File: src/rtl/emif_cal_csr_pkg.sv
// Shared definitions for the EMIF calibration CSR block: register offsets,
// STATUS bit positions, the reset-sequence state enum and the DFH layout.
package emif_cal_csr_pkg;

   localparam logic [4:0] OFF_DFH     = 5'h00;
   localparam logic [4:0] OFF_CAP     = 5'h08;
   localparam logic [4:0] OFF_STATUS  = 5'h10;
   localparam logic [4:0] OFF_CONTROL = 5'h18;

   localparam int ST_BUSY_BIT  = 16;
   localparam int ST_TMO_BIT   = 17;
   localparam int ST_ACKN_BIT  = 18;

   localparam int CTRL_START_BIT = 0;
   localparam int CTRL_CLR_BIT   = 1;

   typedef enum logic [1:0] {
      S_IDLE     = 2'd0,
      S_ASSERT   = 2'd1,
      S_RELEASE  = 2'd2,
      S_CAL_WAIT = 2'd3
   } state_t;

   typedef struct packed {
      logic [3:0]  dfh_type;
      logic [18:0] rsvd;
      logic        eol;
      logic [23:0] nxt_offset;
      logic [3:0]  rev;
      logic [11:0] feat_id;
   } dfh_t;

endpackage

File: src/rtl/emif_cal_sync.sv
// Two-flop synchronizer for a bus of independent asynchronous level signals,
// with a selectable reset value.
module emif_cal_sync #(
   parameter int             W       = 1,
   parameter logic [W-1:0]   RST_VAL = {W{1'b0}}
) (
   input  logic         i_clk,
   input  logic         i_rst,
   input  logic [W-1:0] i_d,
   output logic [W-1:0] o_q
);

   logic [W-1:0] r_s1;
   logic [W-1:0] r_s2;

   // Metastability filter: two back-to-back flops per bit.
   always_ff @(posedge i_clk) begin
      if (i_rst) begin
         r_s1 <= RST_VAL;
         r_s2 <= RST_VAL;
      end else begin
         r_s1 <= i_d;
         r_s2 <= r_s1;
      end
   end

   assign o_q = r_s2;

endmodule

File: src/rtl/emif_cal_csr.sv
// EMIF CSR responder: DFH/capability/status reads and the software-requested
// mem_ss reset sequence followed by a bounded wait for channel calibration.
module emif_cal_csr
   import emif_cal_csr_pkg::*;
#(
   parameter int                NUM_CH         = 4,
   parameter logic [11:0]       FEAT_ID        = 12'h009,
   parameter logic [23:0]       NXT_DFH_OFFSET = 24'h001000,
   parameter logic              DFH_EOL        = 1'b0,
   parameter logic [3:0]        FEAT_REV       = 4'h1,
   parameter logic [NUM_CH-1:0] CH_MASK        = 4'hF,
   parameter int                TIMEOUT_W      = 24
) (
   input  logic              clk,
   input  logic              rst,
   input  logic              csr_rd,
   input  logic              csr_wr,
   input  logic [4:0]        csr_addr,
   input  logic [63:0]       csr_wdata,
   output logic [63:0]       csr_rdata,
   output logic              csr_rvalid,
   output logic              mem_ss_rst_req,
   input  logic              mem_ss_rst_ack_n,
   input  logic [NUM_CH-1:0] mem_ss_cal_success,
   input  logic [NUM_CH-1:0] mem_ss_cal_fail,
   output logic              cal_done
);

   logic              w_ack_n;
   logic [NUM_CH-1:0] w_succ;
   logic [NUM_CH-1:0] w_fail;

   emif_cal_sync #(.W(1), .RST_VAL(1'b1)) u_sync_ack (
      .i_clk(clk), .i_rst(rst), .i_d(mem_ss_rst_ack_n), .o_q(w_ack_n)
   );
   emif_cal_sync #(.W(NUM_CH), .RST_VAL({NUM_CH{1'b0}})) u_sync_succ (
      .i_clk(clk), .i_rst(rst), .i_d(mem_ss_cal_success), .o_q(w_succ)
   );
   emif_cal_sync #(.W(NUM_CH), .RST_VAL({NUM_CH{1'b0}})) u_sync_fail (
      .i_clk(clk), .i_rst(rst), .i_d(mem_ss_cal_fail), .o_q(w_fail)
   );

   state_t                r_state;
   state_t                w_next;
   logic                  w_set_tmo;
   logic [TIMEOUT_W-1:0]  r_cnt;
   logic                  r_tmo;
   logic                  r_rst_req;
   logic [63:0]           r_rdata;
   logic                  r_rvalid;
   logic [63:0]           w_rd_mux;
   logic [63:0]           w_status;
   dfh_t                  w_dfh;

   logic [4:0] w_off;
   assign w_off = {csr_addr[4:3], 3'b000};

   logic w_wr_ctrl;
   logic w_start;
   logic w_clr;
   assign w_wr_ctrl = csr_wr && (w_off == OFF_CONTROL);
   assign w_start   = w_wr_ctrl && csr_wdata[CTRL_START_BIT];
   assign w_clr     = w_wr_ctrl && csr_wdata[CTRL_CLR_BIT];

   logic w_all_ok;
   logic w_any_fail;
   logic w_cnt_max;
   assign w_all_ok   = ((w_succ & CH_MASK) == CH_MASK);
   assign w_any_fail = |(w_fail & CH_MASK);
   assign w_cnt_max  = &r_cnt;

   logic w_unused_bits;
   assign w_unused_bits = ^{csr_addr[2:0], csr_wdata[63:2]};

   // Reset-sequence state register.
   always_ff @(posedge clk) begin
      if (rst) r_state <= S_IDLE;
      else     r_state <= w_next;
   end

   // Next-state logic; success takes priority over a coincident failure/timeout.
   always_comb begin
      w_next    = r_state;
      w_set_tmo = 1'b0;
      case (r_state)
         S_IDLE: begin
            if (w_start) w_next = S_ASSERT;
            else         w_next = S_IDLE;
         end
         S_ASSERT: begin
            if (!w_ack_n) w_next = S_RELEASE;
            else          w_next = S_ASSERT;
         end
         S_RELEASE: begin
            if (w_ack_n) w_next = S_CAL_WAIT;
            else         w_next = S_RELEASE;
         end
         S_CAL_WAIT: begin
            if (w_all_ok) begin
               w_next = S_IDLE;
            end else if (w_any_fail || w_cnt_max) begin
               w_next    = S_IDLE;
               w_set_tmo = 1'b1;
            end else begin
               w_next = S_CAL_WAIT;
            end
         end
         default: w_next = S_IDLE;
      endcase
   end

   // Timeout counter: cleared on RELEASE entry, saturating count in CAL_WAIT.
   always_ff @(posedge clk) begin
      if (rst)
         r_cnt <= {TIMEOUT_W{1'b0}};
      else if (r_state == S_ASSERT && w_next == S_RELEASE)
         r_cnt <= {TIMEOUT_W{1'b0}};
      else if (r_state == S_CAL_WAIT && !w_cnt_max)
         r_cnt <= r_cnt + {{(TIMEOUT_W-1){1'b0}}, 1'b1};
      else
         r_cnt <= r_cnt;
   end

   // Sticky timeout flag and registered reset request.
   always_ff @(posedge clk) begin
      if (rst) begin
         r_tmo     <= 1'b0;
         r_rst_req <= 1'b0;
      end else begin
         if (w_set_tmo)  r_tmo <= 1'b1;
         else if (w_clr) r_tmo <= 1'b0;
         else            r_tmo <= r_tmo;
         r_rst_req <= (w_next == S_ASSERT);
      end
   end

   // Read data mux from current (pre-write) state.
   always_comb begin
      w_dfh            = '0;
      w_dfh.dfh_type   = 4'h3;
      w_dfh.eol        = DFH_EOL;
      w_dfh.nxt_offset = NXT_DFH_OFFSET;
      w_dfh.rev        = FEAT_REV;
      w_dfh.feat_id    = FEAT_ID;

      w_status                 = 64'd0;
      w_status[NUM_CH-1:0]     = w_succ;
      w_status[NUM_CH+7:8]     = w_fail;
      w_status[ST_BUSY_BIT]    = (r_state != S_IDLE);
      w_status[ST_TMO_BIT]     = r_tmo;
      w_status[ST_ACKN_BIT]    = w_ack_n;

      w_rd_mux = 64'd0;
      case (w_off)
         OFF_DFH:    w_rd_mux = w_dfh;
         OFF_CAP:    w_rd_mux[NUM_CH-1:0] = CH_MASK;
         OFF_STATUS: w_rd_mux = w_status;
         default:    w_rd_mux = 64'd0;
      endcase
   end

   // One-cycle read response; data holds until the next read.
   always_ff @(posedge clk) begin
      if (rst) begin
         r_rvalid <= 1'b0;
         r_rdata  <= 64'd0;
      end else begin
         r_rvalid <= csr_rd;
         if (csr_rd) r_rdata <= w_rd_mux;
         else        r_rdata <= r_rdata;
      end
   end

   assign csr_rdata      = r_rdata;
   assign csr_rvalid     = r_rvalid;
   assign mem_ss_rst_req = r_rst_req;
   assign cal_done       = (r_state == S_IDLE) && w_all_ok;

endmodule

File: config.mk
export PLATFORM = asap7
export DESIGN_NAME = emif_cal_csr
export DESIGN_NICKNAME = d
export VERILOG_FILES = /design/src/rtl/emif_cal_csr_pkg.sv /design/src/rtl/emif_cal_sync.sv /design/src/rtl/emif_cal_csr.sv
export SDC_FILE = /design/constraint.sdc
export NUM_CORES = 1
export LEC_CHECK = 0
export ABC_AREA = 1
export BUFFER_PORTS_ARGS = -buffer_cell BUFx4_ASAP7_75t_R
export CAP_MARGIN = 20
export CORE_MARGIN = 1.2
export CORE_UTILIZATION = 49
export CORNER = WC
export CTS_CLUSTER_SIZE = 16
export DETAILED_ROUTE_END_ITERATION = 8
export HOLD_SLACK_MARGIN = 15.0
export PLACE_DENSITY = 0.81
export SYNTH_ARGS = -nofsm -noshare
export SYNTH_HDL_FRONTEND = slang
export SYNTH_SLANG_ARGS = --single-unit
File: constraint.sdc
# times in ps, capacitances in fF
create_clock -name clk -period 514 [get_ports clk]
set_input_delay 77.1 -clock clk [delete_from_list [all_inputs] [get_ports clk]]
set_output_delay 77.1 -clock clk [all_outputs]
set_load 1 [all_outputs]
File: asap7_excerpts/config.mk
# Some lines of asap7/config.mk
# A value set with ?= is a default, which the design's own settings replace.
export DONT_USE_CELLS          = *x1p*_ASAP7* *xp*_ASAP7*
export DONT_USE_CELLS          += SDF* ICG*
export IO_PLACER_H             ?= M4
export IO_PLACER_V             ?= M5
export PLACE_DENSITY ?= 0.60
export MIN_ROUTING_LAYER       ?= M2
export MIN_CLK_ROUTING_LAYER   ?= M4
export MAX_ROUTING_LAYER       ?= M7
File: asap7_excerpts/tech.lef
# Some lines of asap7/lef/asap7_tech_1x_201209.lef
LAYER M2
  TYPE ROUTING ;
  DIRECTION HORIZONTAL ;
  WIDTH 0.018 ;
  PITCH 0.045 0.036 ;
END M2
LAYER M3
  TYPE ROUTING ;
  DIRECTION VERTICAL ;
  PITCH 0.036 ;
  WIDTH 0.018 ;
END M3
LAYER M4
  TYPE ROUTING ;
  DIRECTION HORIZONTAL ;
  PITCH 0.048 ;
  WIDTH 0.024 ;
END M4
LAYER M5
  TYPE ROUTING ;
  DIRECTION VERTICAL ;
  PITCH 0.048 ;
  WIDTH 0.024 ;
END M5
LAYER M6
  TYPE ROUTING ;
  DIRECTION HORIZONTAL ;
  PITCH 0.064 ;
  WIDTH 0.032 ;
END M6
LAYER M7
  TYPE ROUTING ;
  DIRECTION VERTICAL ;
  PITCH 0.064 ;
  WIDTH 0.032 ;
  TYPE ROUTING ;
  DIRECTION VERTICAL ;
END M7
# Some lines of asap7/lef/asap7sc7p5t_28_R_1x_220121a.lef
SITE asap7sc7p5t
  CLASS CORE ;
  SIZE 0.054 BY 0.270 ;
END asap7sc7p5t
File: asap7_excerpts/setRC.tcl
# Some lines of asap7/setRC.tcl
# kohm/um and fF/um, for estimates until the routed wires are extracted.
set_layer_rc -layer M2 -resistance 4.62311E-02 -capacitance 1.84542E-01
set_layer_rc -layer M3 -resistance 3.63251E-02 -capacitance 1.53955E-01
set_layer_rc -layer M4 -resistance 2.03083E-02 -capacitance 1.89434E-01
set_layer_rc -layer M5 -resistance 1.93005E-02 -capacitance 1.71593E-01
set_layer_rc -layer M6 -resistance 1.18619E-02 -capacitance 1.76146E-01
set_layer_rc -layer M7 -resistance 1.25311E-02 -capacitance 1.47030E-01
set_wire_rc -signal -resistance 3.23151E-02 -capacitance 1.73323E-01
set_wire_rc -clock -resistance 5.13971E-02 -capacitance 1.44549E-01
File: asap7_excerpts/cells.lib
/* Excerpt of the cell library that the flow read, with its values unchanged. Cells: for some kinds
   of gate, the type with the most instances after synthesis of run 1. It also covers part of the
   worst setup path after synthesis of run 1. Some of that path's arcs have their delay table, with
   only the index points near the path's slews and loads. Where several tables fit an arc's edges,
   the slowest sets its delay; tables that set no delay on this path are left out. The other tables
   are samples, cut to their first index points. All files have the units and conditions of the
   first. Everything else is left out. */
/* asap7/lib/NLDM/asap7sc7p5t_AO_RVT_SS_nldm_211120.lib.gz */
library (asap7sc7p5t_AO_RVT_SS_nldm_211120) {
  delay_model : table_lookup;
  capacitive_load_unit (1,ff);
  leakage_power_unit : "1pW";
  time_unit : "1ps";
  voltage_unit : "1V";
  input_threshold_pct_fall : 50;
  input_threshold_pct_rise : 50;
  nom_temperature : 100;
  nom_voltage : 0.63;
  output_threshold_pct_fall : 50;
  output_threshold_pct_rise : 50;
  slew_lower_threshold_pct_fall : 10;
  slew_lower_threshold_pct_rise : 10;
  slew_upper_threshold_pct_fall : 90;
  slew_upper_threshold_pct_rise : 90;
  operating_conditions (PVT_0P63V_100C) {
    process : 1;
    temperature : 100;
    voltage : 0.63;
  }
  lu_table_template (delay_template_7x7_x1) {
    variable_1 : input_net_transition;
    variable_2 : total_output_net_capacitance;
  }
  cell (AOI21x1_ASAP7_75t_R) {
    area : 0.11664;
    pin (Y) {
      direction : output;
      function : "(!A1 * !B) + (!A2 * !B)";
      max_capacitance : 23.04;
      timing () {
        related_pin : "B";
        timing_sense : negative_unate;
        timing_type : combinational;
        when : "(A1 * !A2)";
        cell_rise (delay_template_7x7_x1) {
          index_1 ("20, 40");
          index_2 ("0.36, 0.72");
          values ( \
            "17.0664, 19.4792", \
            "21.4104, 24.5949" \
          );
        }
      }
    }
    pin (A1) {
      direction : input;
      capacitance : 1.02945;
    }
    pin (A2) {
      direction : input;
      capacitance : 0.885352;
    }
    pin (B) {
      direction : input;
      capacitance : 1.06635;
    }
  }
}
/* asap7/lib/NLDM/asap7sc7p5t_INVBUF_RVT_SS_nldm_220122.lib.gz */
library (asap7sc7p5t_INVBUF_RVT_SS_nldm_211120) {
  power_lut_template (power_template_7x7_x1) {
    variable_1 : input_transition_time;
    variable_2 : total_output_net_capacitance;
  }
  cell (BUFx2_ASAP7_75t_R) {
    area : 0.0729;
    leakage_power () {
      value : 1885.9;
    }
    pin (Y) {
      direction : output;
      function : "A";
      max_capacitance : 92.16;
      internal_power () {
        related_pin : "A";
        rise_power (power_template_7x7_x1) {
          index_1 ("5, 10");
          index_2 ("1.44, 2.88, 5.76");
          values ( \
            "0.136934, 0.143171, 0.148052", \
            "0.135041, 0.141069, 0.146002" \
          );
        }
      }
    }
    pin (A) {
      direction : input;
      capacitance : 0.5065;
    }
  }
  cell (INVx1_ASAP7_75t_R) {
    area : 0.04374;
    leakage_power () {
      value : 707.158;
    }
    pin (Y) {
      direction : output;
      function : "!A";
      max_capacitance : 46.08;
    }
    pin (A) {
      direction : input;
      capacitance : 0.578766;
    }
  }
}
/* asap7/lib/NLDM/asap7sc7p5t_OA_RVT_SS_nldm_211120.lib.gz */
library (asap7sc7p5t_OA_RVT_SS_nldm_211120) {
  lu_table_template (delay_template_7x7_x1) {
    variable_1 : input_net_transition;
    variable_2 : total_output_net_capacitance;
  }
  cell (OAI21x1_ASAP7_75t_R) {
    area : 0.11664;
    pin (Y) {
      direction : output;
      function : "(!A1 * !A2) + (!B)";
      max_capacitance : 46.08;
      timing () {
        related_pin : "A2";
        timing_sense : negative_unate;
        timing_type : combinational;
        cell_rise (delay_template_7x7_x1) {
          index_1 ("20, 40, 80");
          index_2 ("2.88, 5.76, 11.52");
          values ( \
            "32.7193, 51.0865, 87.5827", \
            "37.8724, 56.1437, 92.663", \
            "46.5346, 66.335, 102.907" \
          );
        }
      }
    }
    pin (A1) {
      direction : input;
      capacitance : 1.02824;
    }
    pin (A2) {
      direction : input;
      capacitance : 0.874367;
    }
    pin (B) {
      direction : input;
      capacitance : 1.16756;
    }
  }
}
/* asap7/lib/NLDM/asap7sc7p5t_SEQ_RVT_SS_nldm_220123.lib */
library (asap7sc7p5t_SEQ_RVT_SS_nldm_220123) {
  lu_table_template (delay_template_7x7) {
    variable_1 : input_net_transition;
    variable_2 : total_output_net_capacitance;
  }
  power_lut_template (passive_power_template_7x1) {
    variable_1 : input_transition_time;
  }
  cell (DFFHQNx1_ASAP7_75t_R) {
    area : 0.2916;
    leakage_power () {
      value : 3148.24;
    }
    pin (QN) {
      direction : output;
      function : "IQN";
      max_capacitance : 46.08;
      timing () {
        related_pin : "CLK";
        timing_sense : non_unate;
        timing_type : rising_edge;
        cell_fall (delay_template_7x7) {
          index_1 ("5, 10");
          index_2 ("2.88, 5.76, 11.52");
          values ( \
            "90.3294, 109.369, 140.568", \
            "92.1511, 111.196, 142.39" \
          );
        }
      }
    }
    pin (CLK) {
      direction : input;
      capacitance : 0.446638;
      internal_power () {
        when : "(!D * !QN)";
        fall_power (passive_power_template_7x1) {
          index_1 ("5, 10, 20");
          values ( \
            "0.451302, 0.449199, 0.445102" \
          );
        }
      }
    }
    pin (D) {
      direction : input;
      capacitance : 0.524726;
    }
    ff (IQN,IQNN) {
      clocked_on : "CLK";
      next_state : "!D";
    }
  }
}
/* asap7/lib/NLDM/asap7sc7p5t_SIMPLE_RVT_SS_nldm_211120.lib.gz */
library (asap7sc7p5t_SIMPLE_RVT_SS_nldm_211120) {
  lu_table_template (delay_template_7x7_x1) {
    variable_1 : input_net_transition;
    variable_2 : total_output_net_capacitance;
  }
  cell (NAND2x1_ASAP7_75t_R) {
    area : 0.08748;
    pin (Y) {
      direction : output;
      function : "(!A) + (!B)";
      max_capacitance : 46.08;
      timing () {
        related_pin : "B";
        timing_sense : negative_unate;
        timing_type : combinational;
        cell_fall (delay_template_7x7_x1) {
          index_1 ("20, 40, 80");
          index_2 ("0.72, 1.44, 2.88");
          values ( \
            "13.6523, 17.3212, 23.6727", \
            "17.6222, 22.6604, 30.5918", \
            "22.5577, 29.4689, 40.4363" \
          );
        }
      }
    }
    pin (A) {
      direction : input;
      capacitance : 0.924899;
    }
    pin (B) {
      direction : input;
      capacitance : 0.924444;
    }
  }
  cell (NOR2x1_ASAP7_75t_R) {
    area : 0.08748;
    leakage_power () {
      value : 1352.53;
    }
    pin (Y) {
      direction : output;
      function : "(!A * !B)";
      max_capacitance : 46.08;
    }
    pin (A) {
      direction : input;
      capacitance : 0.940205;
    }
    pin (B) {
      direction : input;
      capacitance : 0.955654;
    }
  }
}
# Yosys cells after proc, flatten, opt, wreduce, memory -nomap -nowiden
# Cells that the tools add are included.
# W data, S select, Z words.
# totals
word_cells	50
ff_bits	111
output_inout_bits	67
inputBits	82
# classes
n_reduce_logical	15
muxes	13
n_eq_ne	9
add_sub_neg	1
# ops
op	n
$pmux W58 S2	1
$add A24 B1 Y24 const B	1
$reduce_and A24 Y1	1
$pmux W4 S3	1
$eq A2 B2 Y1 const B	5
$pmux W2 S4	1
$mux W1	7
$eq A2 B1 Y1 const B	3
$logic_and A1 B1 Y1	6
$mux W2	3
$logic_not A5 Y1	1
$eq A4 B4 Y1 const B	1
$reduce_bool A2 Y1	2
$reduce_or A4 Y1	1
$logic_not A2 Y1	1
$reduce_or A2 Y1	1
$logic_not A1 Y1	1
$logic_or A1 B1 Y1	1

# Longest topological paths before layout
# Gate-level depths: netlist of run 1.
# logic_depth
depth_word	8
depth_mapped	9
depth_no_buf	9

# Modules after synthesis
# A second synthesis of run 1 with hierarchy kept.
# unflattened
cells_unflattened	376
area_unflattened_um2	45.781
# modules_own_cells
module	area_per_inst_um2	seq_area_each_um2	instances	cells_each
emif_cal_csr	36.537	11.956	1	319
emif_cal_sync (u_sync_fail ...)	4.112	2.333	2	25
emif_cal_sync (u_sync_ack)	1.021	0.583	1	7

# Worst setup path after synthesis of run 1
# OpenSTA, ideal clock, no wires.
# synth_path
kind	flip-flop to flip-flop
start	register r_cnt[0]
end	register r_cnt[6]
path_slack_ps	66.9
path_stages_with_launch	10
arrival_ps	417.1
t_required_ps	484.1
setup_time_ps	29.9
path_cell_list	DFFHQNx1 NOR2x2 NAND2x2 NOR2x2 NAND2x1 OAI21x1 NOR2x2 NAND2x2 NAND2x1 AOI21x1
# synth_via
elab_chain_cells	8
word_cells_on_any_way	11
cone_classes	1 x add/sub; 1 x eq/ne; 3 x mux; 6 x reduce/logical
# synth_lines
element	line	source
start, declared	emif_cal_csr.sv:46	logic [TIMEOUT_W-1:0] r_cnt;
start signal, assigned	emif_cal_csr.sv:115	r_cnt <= {TIMEOUT_W{1'b0}};
start signal, assigned	emif_cal_csr.sv:117	r_cnt <= {TIMEOUT_W{1'b0}};
start signal, assigned	emif_cal_csr.sv:119	r_cnt <= r_cnt + {{(TIMEOUT_W-1){1'b0}}, 1'b1};
$reduce_and A24 Y1	emif_cal_csr.sv:70	assign w_cnt_max = &r_cnt;
$logic_or A1 B1 Y1	emif_cal_csr.sv:101	end else if (w_any_fail || w_cnt_max) begin
$mux W2	emif_cal_csr.sv:101	
$mux W2	emif_cal_csr.sv:99	if (w_all_ok) begin
$pmux W2 S4	emif_cal_csr.sv:85	case (r_state)
$eq A2 B2 Y1	emif_cal_csr.sv:116	else if (r_state == S_ASSERT && w_next == S_RELEASE)
$logic_and A1 B1 Y1	emif_cal_csr.sv:116	
$reduce_or A2 Y1 (no line)	-	
# Several ways; a longest one is shown, not always the timed one.
# A chain may end at the register's enable or synchronous reset.

# Worst setup path after layout of run 1
# layout_path
start	register r_cnt[0]
end	register r_cnt[10]
# The elaborated chain is that of the path after synthesis.

# Cells and area after synthesis of run 1, for the excerpt's cell types
# synth_cell_usage
lib_cell	n	area_um2
BUFx2	65	4.738
DFFHQNx1	59	17.204
INVx1	54	2.362
NOR2x1	37	3.237
NAND2x1	24	2.100
AOI21x1	19	2.216
OAI21x1	12	1.400
other types (21)	101	11.139
all cells	371	44.396

# Slew, load and delay along the worst setup path after synthesis of run 1
# OpenSTA, ideal clock, no wires.
# synth_path_start
kind	flip-flop to flip-flop
launch_clk_at_ps	0.0
# synth_arcs
lib_cell	pins	edge_in_out	input_slew_ps	load_cap_fF	arc_delay_ps	out_arrival_ps
DFFHQNx1	CLK to QN	rise to fall	0.0	3.18	90.5	90.5
NOR2x2	A to Y	fall to rise	57.7	5.26	39.1	129.6
NAND2x2	A to Y	rise to fall	52.5	3.92	27.0	156.6
NOR2x2	A to Y	fall to rise	32.8	2.71	25.2	181.9
NAND2x1	A to Y	rise to fall	29.9	2.59	25.7	207.6
OAI21x1	A2 to Y	fall to rise	30.8	10.82	85.9	293.5
NOR2x2	B to Y	rise to fall	161.6	4.50	57.7	351.2
NAND2x2	B to Y	fall to rise	59.9	1.81	29.0	380.2
NAND2x1	B to Y	rise to fall	32.2	1.06	18.2	398.4
AOI21x1	B to Y	fall to rise	22.3	0.52	18.7	417.1
# synth_capture
arrival_ps	417.1
t_required_ps	484.1
path_slack_ps	66.9

==> results of run 1 <==
[tightest hold or removal path: stages]
cell     delay, ps
BUFx4           27
AO21x1          27
AOI21x1         14
[state kept, by name (all words and copies together) (netlist names)]
| register | count |
|---|---|
| csr_rvalid | 1 |
| r_cnt | 24 |
| u_sync_ack.o_q | 1 |
| r_tmo | 1 |
| r_state | 2 |
| mem_ss_rst_req | 1 |
| u_sync_fail.r_s1 | 4 |
| u_sync_succ.r_s1 | 4 |
| u_sync_fail.o_q | 4 |
| u_sync_succ.o_q | 4 |
| csr_rdata | 12 |
| u_sync_ack.r_s1 | 1 |
[through the flow]
stage          util (%)  setup slack (ps)
6_report          58.52             28.12
5_1_grt           58.52             8.005
4_1_cts           58.10             29.86
3_5_place_dp      55.70             43.16
3_3_place_gp      55.70             40.62
2_1_floorplan         -             66.91
[metal layers]
| metal | wire, µm | track usage (%) | up-vias | share of wire [%] |
|---|---|---|---|---|
| M1 | - | - | 1175 | - |
| M2 | 256 | 12.77 | 1434 | 36 |
| M3 | 325 | 12.48 | 144 | 46 |
| M4 | 82 | 3.741 | 53 | 11 |
| M5 | 49 | 3.239 | 0 | 6.9 |
| M6 | 0 | 0 | 0 | 0 |
| M7 | 0 | 0 | - | 0 |
[power groups by stage]
stage | clock network, mW | registers [mW] | logic, mW
2_1_floorplan | 0 | 0.114 | 0.0166
3_3_place_gp | 0 | 0.114 | 0.0168
3_5_place_dp | 0 | 0.114 | 0.0169
4_1_cts | 0.0824 | 0.110 | 0.0174
5_1_grt | 0.0857 | 0.110 | 0.0195
6_report | 0.0814 | 0.110 | 0.0181
[cells by family after synthesis]
group           after synthesis  synth area share (%)
compound gates               65                 16.98
buf+inv                     121                 16.52
xor+xnor                      2                0.7225
flops                        59                 38.75
simple gates                123                 26.93
other cells                   1               0.09852
[layout by cell type (no fill, tap or decap), types with 3 or more instances in the layout]
cell type / count
DFFHQNx1: 59
NAND2x1: 24
AOI221x1: 3
TIELOx1: 49
AO21x1: 6
NOR2x2: 7
AO32x1: 8
BUFx4: 34
BUFx2: 36
AOI21x1: 19
AND3x1: 13
NOR2x1: 37
AND4x1: 4
INVx1: 54
NAND3x1: 5
OA21x2: 15
AND2x2: 21
OAI21x1: 12
NOR3x1: 3
OR2x2: 4
[worst paths after layout]
path                   start             end  cells after the start
max                 r_cnt[0]       r_cnt[10]                      9
min             csr_wdata[1]           r_tmo                      3
max reg2reg         r_cnt[0]       r_cnt[10]                      9
min reg2reg  u_sync_ack.r_s1  u_sync_ack.o_q                      1
[final cells by class]
cell class / instances / area (µm²)
Tie cell: 49 / 2.143
Fill cell: 435 / 35.98
Multi-Input combinational cell: 190 / 19.81
Timing Repair Buffer: 61 / 5.453
Clock inverter: 4 / 0.3499
Inverter: 55 / 2.449
Tap cell: 68 / 1.983
Sequential cell: 59 / 17.20
Clock buffer: 12 / 1.371
[timing repair]
action	CTS	global route
hold buffers	5	5
endpoints found under the hold margin	5	7
setup buffers	0	0
setup endpoints to repair	0	0
==> results.cfg, run 1 <==
[run_status]
status = finished clean

[worst_setup_path]
crit_fanout = 5
end_kind = flop
path_cells = NOR2x2, BUFx2, NAND3x1, NOR2x1, NAND2x1, AOI21x1, INVx1, OAI21x1, AOI21x1
crit_path_start_kind = flop
crit_buf_inv = 2
rrSetupSlack_ps = 28
max_stage_delay_ps = 109
critPathRequiredTime_ps = 584
crit_arrival_ps = 556
cp_common_cell = AOI21x1
cp_slowest_cell = DFFHQNx1
setup.worst_path.class = reg -> reg
critical-path-top-delay-family = simple AND/OR/NAND/NOR gates

[cells_and_area]
drive_gt1_share_pct = 30.23
antennaDiodeCount = 0
syn_to_final_growth_pct = 14.35
fin_cells = 498
final_area_um2 = 50.77
num-nets-final = 507

[pwr]
ir_worst_vdd_mv = 1.587
power_density_nw_per_um2 = 4120
power_mw = 0.2092
power.leakage_nw = 606.9
intPower_mw = 0.1567
clkPwrFrac_pct = 38.9
power_frac_seq_pct = 52.4
power.switching_mw = 0.05184
combPwrFrac_pct = 8.7
sw_frac_of_total_pct = 24.78

[sta]
fin_worst_skew_ps = 10.12
setup_viol = 0
slew_viol_final = 0
fin_setup_tns_ps = 0
finalHoldViolations = 0
finalCritPeriodShare_pct = 94.53
max_freq_mhz = 2058
rsz0062_at_grt = no
hold_slack_ps = 21.79
period_needed_ps = 485.9
tightestPinTransition_ps = 184.8
relSlewSlack_pct = 42.26

[floorplan]
fp-row-count = 34
die_w_um = 11.92
core-area_um2 = 86.75
initial_core_util_pct = 51.18
ioPinCount = 149
die_y_um = 11.92
die_area_um2 = 142.0

[detailed_routing]
drtIter0Drc = 43
first_pass_iters = 4
final_antenna_net_count = 0
wl_per_cell_um = 1.434
vias = 2806
wl_um = 714
viasPerCell = 5.635
drc = 0

[yosys]
synth_top_area_share_pct = 38.75
synth_area_um2 = 44.40
synthArstFlopShare_pct = 0
yosysSeqAreaShare_pct = 38.75
synthCells = 371
synth.distinct_cells = 28
synth.most_common_cell = BUFx2
syn_avg_cell_area_um2 = 0.1197
synth_top_area_cell = DFFHQNx1
yosysWarnings = 1
synth_seq_cells = 59
synthFlopType = DFFHQNx1
synthTopCellsByCount = BUFx2, DFFHQNx1, INVx1
synthTopCellsByArea = DFFHQNx1, BUFx2, NOR2x1

[clock_network]
clock_latency_ps = 95
path_clk_slew_ps = 53
cts_resized = 0
cts-htree-levels = 3
clockBufferDepth = 2
cts_root_buf = BUFx2
cts_buffers = 9
cts_tree = done
clock-sinks = 59

[placement]
postPlaceCellArea_um2 = 48.32
dp_hpwl_um = 575.3
portBuffers = 34
place_congestion = 0.5389
place_inst = 472

[grt]
grt_pass1_vias = 2884
grt_util_all_layers_pct = 6.547
grt_max_degree = 17
grt_first_pass_wirelength_um = 1199
grt_overflow = 0

[run]
max_cap_viol_count = 0

[min_path]
hold_class = in -> reg
Power figures use the tool's default switching activity.
==> run 2: changes to the inputs <==
--- a/config.mk
+++ b/config.mk
@@ -5,16 +5,15 @@
 export SDC_FILE = /design/constraint.sdc
 export NUM_CORES = 1
 export LEC_CHECK = 0
-export ABC_AREA = 1
 export BUFFER_PORTS_ARGS = -buffer_cell BUFx4_ASAP7_75t_R
 export CAP_MARGIN = 20
 export CORE_MARGIN = 1.2
-export CORE_UTILIZATION = 49
+export CORE_UTILIZATION = 48
 export CORNER = WC
 export CTS_CLUSTER_SIZE = 16
 export DETAILED_ROUTE_END_ITERATION = 8
 export HOLD_SLACK_MARGIN = 15.0
-export PLACE_DENSITY = 0.81
+export PLACE_DENSITY = 0.82
 export SYNTH_ARGS = -nofsm -noshare
 export SYNTH_HDL_FRONTEND = slang
 export SYNTH_SLANG_ARGS = --single-unit
==> run 2 against run 1 <==
Net effect: first-iteration DRC count up 42%; global-route usage decreased by 0.75 points; worst setup slack worse by 9.4 ps; die area is 6.0% lower; wire length down 13%; hold slack improved by 2.8 ps; synthesized cell count decreased by 17%; clock power shrank 16%; combinational power fell by 9%; power fell by 6.9%; core utilization is 3.2 points lower; final cell count shrank 16%; highest routed layer unchanged.
==> results.cfg, run 2 <==
[sta]
fin_setup_tns_ps = 0
period_needed_ps = 495.3
slew_viol_final = 0
max_freq_mhz = 2019
fin_ws_ps = 18.74
finalHoldViolations = 0
relSlewSlack_pct = 31.83
rsz0062_at_grt = no
setup_viol = 0
tightestPinTransition_ps = 218.1
fin_worst_skew_ps = 9.542
finalCritPeriodShare_pct = 96.35

[grt]
grtUsagem4_pct = 2.337
grt_util_all_layers_pct = 5.799
use_m2_pct = 12.80
busiest_layer = M2
grt_pass1_vias = 2357
grt_overflow = 0
grt_first_pass_wirelength_um = 1027
grt_max_degree = 22
use_m3_pct = 10.55

[placement]
dp_hpwl_um = 487.7
pre_cts_ws_ps = 28.52
portBuffers = 34
place_congestion = 0.5349
place_inst = 393

[min_path]
hold_class = in -> reg
hold_end = r_state[1]
min_from = rst
min_path_cells = 2

[worst_setup_path]
path_cells = OR4x1, OR5x1, OAI21x1, BUFx3, OAI21x1, OA211x2
reg2reg_depth = 6
critPathRequiredTime_ps = 605
rr_startpoint = r_cnt[2]
max_stage_delay_ps = 108
crit_arrival_ps = 587
cp_slowest_cell = OR5x1
r2r-end = r_cnt[7]
setup.worst_path.class = reg -> reg
rrSetupSlack_ps = 19
crit_fanout = 10
crit_path_start_kind = flop
cp_common_cell = OAI21x1
end_kind = flop

[floorplan]
initial_core_util_pct = 49.75
core-area_um2 = 80.83
die_area_um2 = 133.4
fp-row-count = 33
ioPinCount = 149
die_w_um = 11.55
die_y_um = 11.55

[clock_network]
path_clk_slew_ps = 56
cts-htree-levels = 3
clockBufferDepth = 2
cts_resized = 0
cts_buffers = 9
cts_tree = done
clock_latency_ps = 96
clock-sinks = 59
cts_root_buf = BUFx2

[pwr]
sw_frac_of_total_pct = 28.90
power_frac_seq_pct = 56.5
combPwrFrac_pct = 8.5
power.switching_mw = 0.05627
intPower_mw = 0.1379
power_density_nw_per_um2 = 4354
power.leakage_nw = 547.8
ir_worst_vdd_mv = 1.117
power_mw = 0.1947
clkPwrFrac_pct = 35.0

[detailed_routing]
drtIter0Drc = 61
vias = 2385
first_pass_iters = 4
wl_per_cell_um = 1.475
drc = 0
viasPerCell = 5.692
wl_um = 618
final_antenna_net_count = 0

[cells_and_area]
num-nets-final = 430
antennaDiodeCount = 0
syn_to_final_growth_pct = 11.20
drive_gt1_share_pct = 36.26
final_common_cell = DFFHQNx1
fin_cells = 419
utilization_pct = 55.32
regMostFlops = r_cnt
mostFrequentLayoutCells = DFFHQNx1, TIELOx1, BUFx4
largest_register_ffs = 24

[run]
max_cap_viol_count = 0

[yosys]
synth.most_common_cell = BUFx2
synthFlopType = DFFHQNx1
synthCells = 308
synth.distinct_cells = 28
yosysSeqAreaShare_pct = 42.78
synthTopCellsByArea = DFFHQNx1, BUFx2, OAI21x1
yosysWarnings = 1
synth_seq_cells = 59
synth_top_area_cell = DFFHQNx1
syn_avg_cell_area_um2 = 0.1306
synth_area_um2 = 40.21
synthTopCellsByCount = BUFx2, DFFHQNx1, INVx1
synth_top_area_share_pct = 42.78
synthArstFlopShare_pct = 0

[run_status]
status = finished clean
## run 2: cell types whose count changed after synthesis, sizes merged, moves of 7 or more
| cell | previous run | this run |
|---|---|---|
| INV | 55 | 24 |
| NOR2 | 44 | 16 |
| NAND2 | 26 | 6 |
| OA211 | 0 | 17 |
| OR3 | 1 | 15 |
| AOI21 | 19 | 6 |
| OR2 | 4 | 15 |
| OA21 | 15 | 6 |
| AND2 | 21 | 13 |
| BUF | 66 | 74 |
| AO32 | 8 | 1 |
## run 2: timing repair
item                       in CTS  in global routing
setup endpoints to repair       0                  4
hold buffers                    8                  2
hold endpoints to repair        8                  2
setup buffers                   0                  0
## run 2: cells by family (layout without fill, tap and decap cells)
family	after synthesis	count (layout)	share of synthesized area, %
other	1	49	0.1088
buffers and inverters	98	95	17.88
xor gates and xnor gates	2	2	0.7977
AOI/OAI and AO/OA	62	62	18.71
and+or+nand+nor	86	86	19.72
DFF	59	59	42.78
## run 2: through the flow
step	hold WS (ps)	area [µm²]
global route	18.75	44.72
detailed placement	68.19	42.38
finish	24.62	44.72
floorplan	67.36	42.31
CTS	17.48	44.57
global placement	68.17	42.38
## run 2: power by group through the flow
stage / registers [mW] / clock network [mW] / logic, mW
floorplan: 0.114 / 0 / 0.0155
global placement: 0.115 / 0 / 0.0152
detailed placement: 0.115 / 0 / 0.0153
CTS: 0.110 / 0.0686 / 0.0162
global route: 0.110 / 0.0727 / 0.0176
finish: 0.110 / 0.0682 / 0.0165
## run 2: final cells by class
class                      count  area, µm²
multi-input combinational    150      15.78
tie                           49      2.143
clock buffer                   9     0.6561
clock inverter                 7     0.9477
tap                           66      1.925
inverter                      24      1.050
timing repair buffer          55      5.016
sequential                    59      17.20
fill                         418      36.11
## run 2: worst max-delay path by stage
stage,slack [ps],endpoint,from,cells after the start
final,19,r_cnt[7],r_cnt[2],6
after floorplan,37,r_cnt[17],r_cnt[1],8
after CTS,14,r_cnt[7],r_cnt[2],6
after global routing,3,r_cnt[7],r_cnt[2],6
after global placement,31,r_cnt[8],r_cnt[2],6
after detailed placement,29,r_cnt[8],r_cnt[2],6
## run 2: critical path: cells and delay by family (launching register included)
| kind | cells | cell delay [ps] |
|---|---|---|
| DFF | 1 | 103 |
| AOI/OAI and AO/OA | 3 | 137 |
| and+or+nand+nor | 2 | 186 |
| buffers and inverters | 1 | 63 |
## run 2: routing by layer
layer | routed length, µm | vias to the layer above
M7 | 0 | -
M6 | 0 | 0
M1 | - | 998
M5 | 37 | 0
M4 | 64 | 44
M3 | 270 | 132
M2 | 245 | 1211
==> run 3: changes to the inputs <==
--- a/config.mk
+++ b/config.mk
@@ -14,6 +14,7 @@
 export DETAILED_ROUTE_END_ITERATION = 8
 export HOLD_SLACK_MARGIN = 15.0
 export PLACE_DENSITY = 0.82
+export SETUP_SLACK_MARGIN = 50.0
 export SYNTH_ARGS = -nofsm -noshare
 export SYNTH_HDL_FRONTEND = slang
 export SYNTH_SLANG_ARGS = --single-unit
==> run 3 against run 2 <==
Net effect: sequential power barely moved; flip-flop and latch count did not move; first-iteration DRC count fell by 56%; power fell by 0.15%; fmax rose by 6.5%; non-clock buffer count rose by 12; critical endpoint is now r_cnt[14].
==> results.cfg, run 3 (synthesis results as in run 2) <==
[sta]
max_freq_mhz = 2150
period_needed_ps = 465.1
hold_slack_ps = 24.28
tightestPinTransition_ps = 221.1
fin_worst_skew_ps = 9.371
slew_viol_final = 0
finalHoldViolations = 0
finalCritPeriodShare_pct = 90.49
rsz0062_at_grt = yes
fin_setup_tns_ps = 0
relSlewSlack_pct = 30.89
setup_viol = 0

[detailed_routing]
final_antenna_net_count = 0
drtIter0Drc = 27
vias = 2449
viasPerCell = 5.682
wl_um = 615
drc = 0
wl_per_cell_um = 1.427
first_pass_iters = 3

[clock_network]
cts_root_buf = BUFx2
clock-sinks = 59
clock_latency_ps = 95
cts_buffers = 9
clockBufferDepth = 2
path_clk_slew_ps = 57
cts-htree-levels = 3
cts_tree = done

[run_status]
status = finished clean

[placement]
place_congestion = 0.5440
portBuffers = 34
postPlaceCellArea_um2 = 42.17
dp_hpwl_um = 474.2

[min_path]
min_path_cells = 2
min_from = csr_rd
hold_class = in -> reg
hold_end = csr_rvalid

[worst_setup_path]
reg2reg_depth = 7
cp_slowest_cell = OR5x1
rrSetupSlack_ps = 49
path_cells = OR4x1, OR5x1, BUFx3, OAI21x1, BUFx3, OR3x1, AND3x1
crit_fanout = 6
crit_path_start_kind = flop
rr_startpoint = r_cnt[0]
setup.worst_path.class = reg -> reg
critPathRequiredTime_ps = 586
end_kind = flop
crit_arrival_ps = 537
max_stage_delay_ps = 100
r2r-end = r_cnt[14]
cp_common_cell = BUFx3

[grt]
grt_overflow = 0
grt_pass1_vias = 2374
grt_first_pass_wirelength_um = 1022
grt_util_all_layers_pct = 5.754
grt_max_degree = 22

[pwr]
power.leakage_nw = 569.8
power_density_nw_per_um2 = 4252
ir_worst_vdd_mv = 1.552

[cells_and_area]
num-nets-final = 442
mostFrequentLayoutCells = DFFHQNx1, TIELOx1, BUFx2
final_area_um2 = 45.72
drive_gt1_share_pct = 38.90
syn_to_final_growth_pct = 13.70
regMostFlops = r_cnt
final_common_cell = DFFHQNx1
antennaDiodeCount = 0
largest_register_ffs = 24

[floorplan]
die_y_um = 11.55
initial_core_util_pct = 49.75
fp-row-count = 33
die_area_um2 = 133.4
die_w_um = 11.55
core-area_um2 = 80.83
ioPinCount = 149

[run]
max_cap_viol_count = 0
[run 3: timing repair]
item,4_1_cts,5_1_grt
endpoints found under the hold margin,8,1
resized for setup,2,2
pin swaps,1,2
setup buffers,8,8
endpoints found under the setup margin,19,15
gates cloned,0,0
hold buffers,8,1
[run 3: worst max path at each step]
| stage | start | endpoint | slack, ps | depth (start not counted) |
|---|---|---|---|---|
| global route | r_cnt[0] | r_cnt[14] | 39 | 7 |
| detailed placement | r_cnt[2] | r_tmo | 32 | 6 |
| global placement | r_cnt[2] | r_tmo | 31 | 6 |
| finish | r_cnt[0] | r_cnt[14] | 49 | 7 |
| floorplan | r_cnt[1] | r_cnt[17] | 37 | 8 |
| CTS | r_cnt[2] | r_cnt[14] | 46 | 7 |
[run 3: critical path, delay by kind of cell, from the launching register on]
family          cells  cell delay (ps)
compound gates      1               32
buf+inv             2               87
flops               1               95
simple gates        4              228
[run 3: cell type report]
| class | instances | area, µm² |
|---|---|---|
| Sequential cell | 59 | 17.20 |
| Fill cell | 431 | 35.11 |
| Clock inverter | 7 | 0.9477 |
| Timing Repair Buffer | 67 | 5.949 |
| Tie cell | 49 | 2.143 |
| Inverter | 24 | 1.050 |
| Clock buffer | 9 | 0.6561 |
| Tap cell | 66 | 1.925 |
| Multi-Input combinational cell | 150 | 15.85 |
[run 3: power by group]
group / switching, mW / total (mW) / internal [mW]
logic: 0.00811 / 0.0164 / 0.00788
registers: 0.00154 / 0.110 / 0.108
clock network: 0.0464 / 0.0680 / 0.0216
total: 0.0560 / 0.194 / 0.138
[run 3: stage by stage]
stage          power (mW)  setup slack [ps]  cells  utilization [%]
6_report           0.1944             48.88    431            56.57
5_1_grt            0.2003             39.14    431            56.57
4_1_cts            0.1947             46.06    422            55.70
3_5_place_dp       0.1298             31.71    390            52.16
3_3_place_gp       0.1297             31.40    390            52.16
2_1_floorplan      0.1297             36.77    356                -
[run 3: per-layer routing]
layer / GRT usage (%) / part of all wire [%] / routed length, µm / up-vias
M5: 2.808 / 6.3 / 39 / 0
M7: 0 / 0 / 0 / -
M6: 0 / 0 / 0 / 0
M3: 10.64 / 43 / 266 / 130
M4: 2.663 / 10 / 64 / 44
M2: 12.26 / 40 / 244 / 1253
M1: - / - / - / 1022
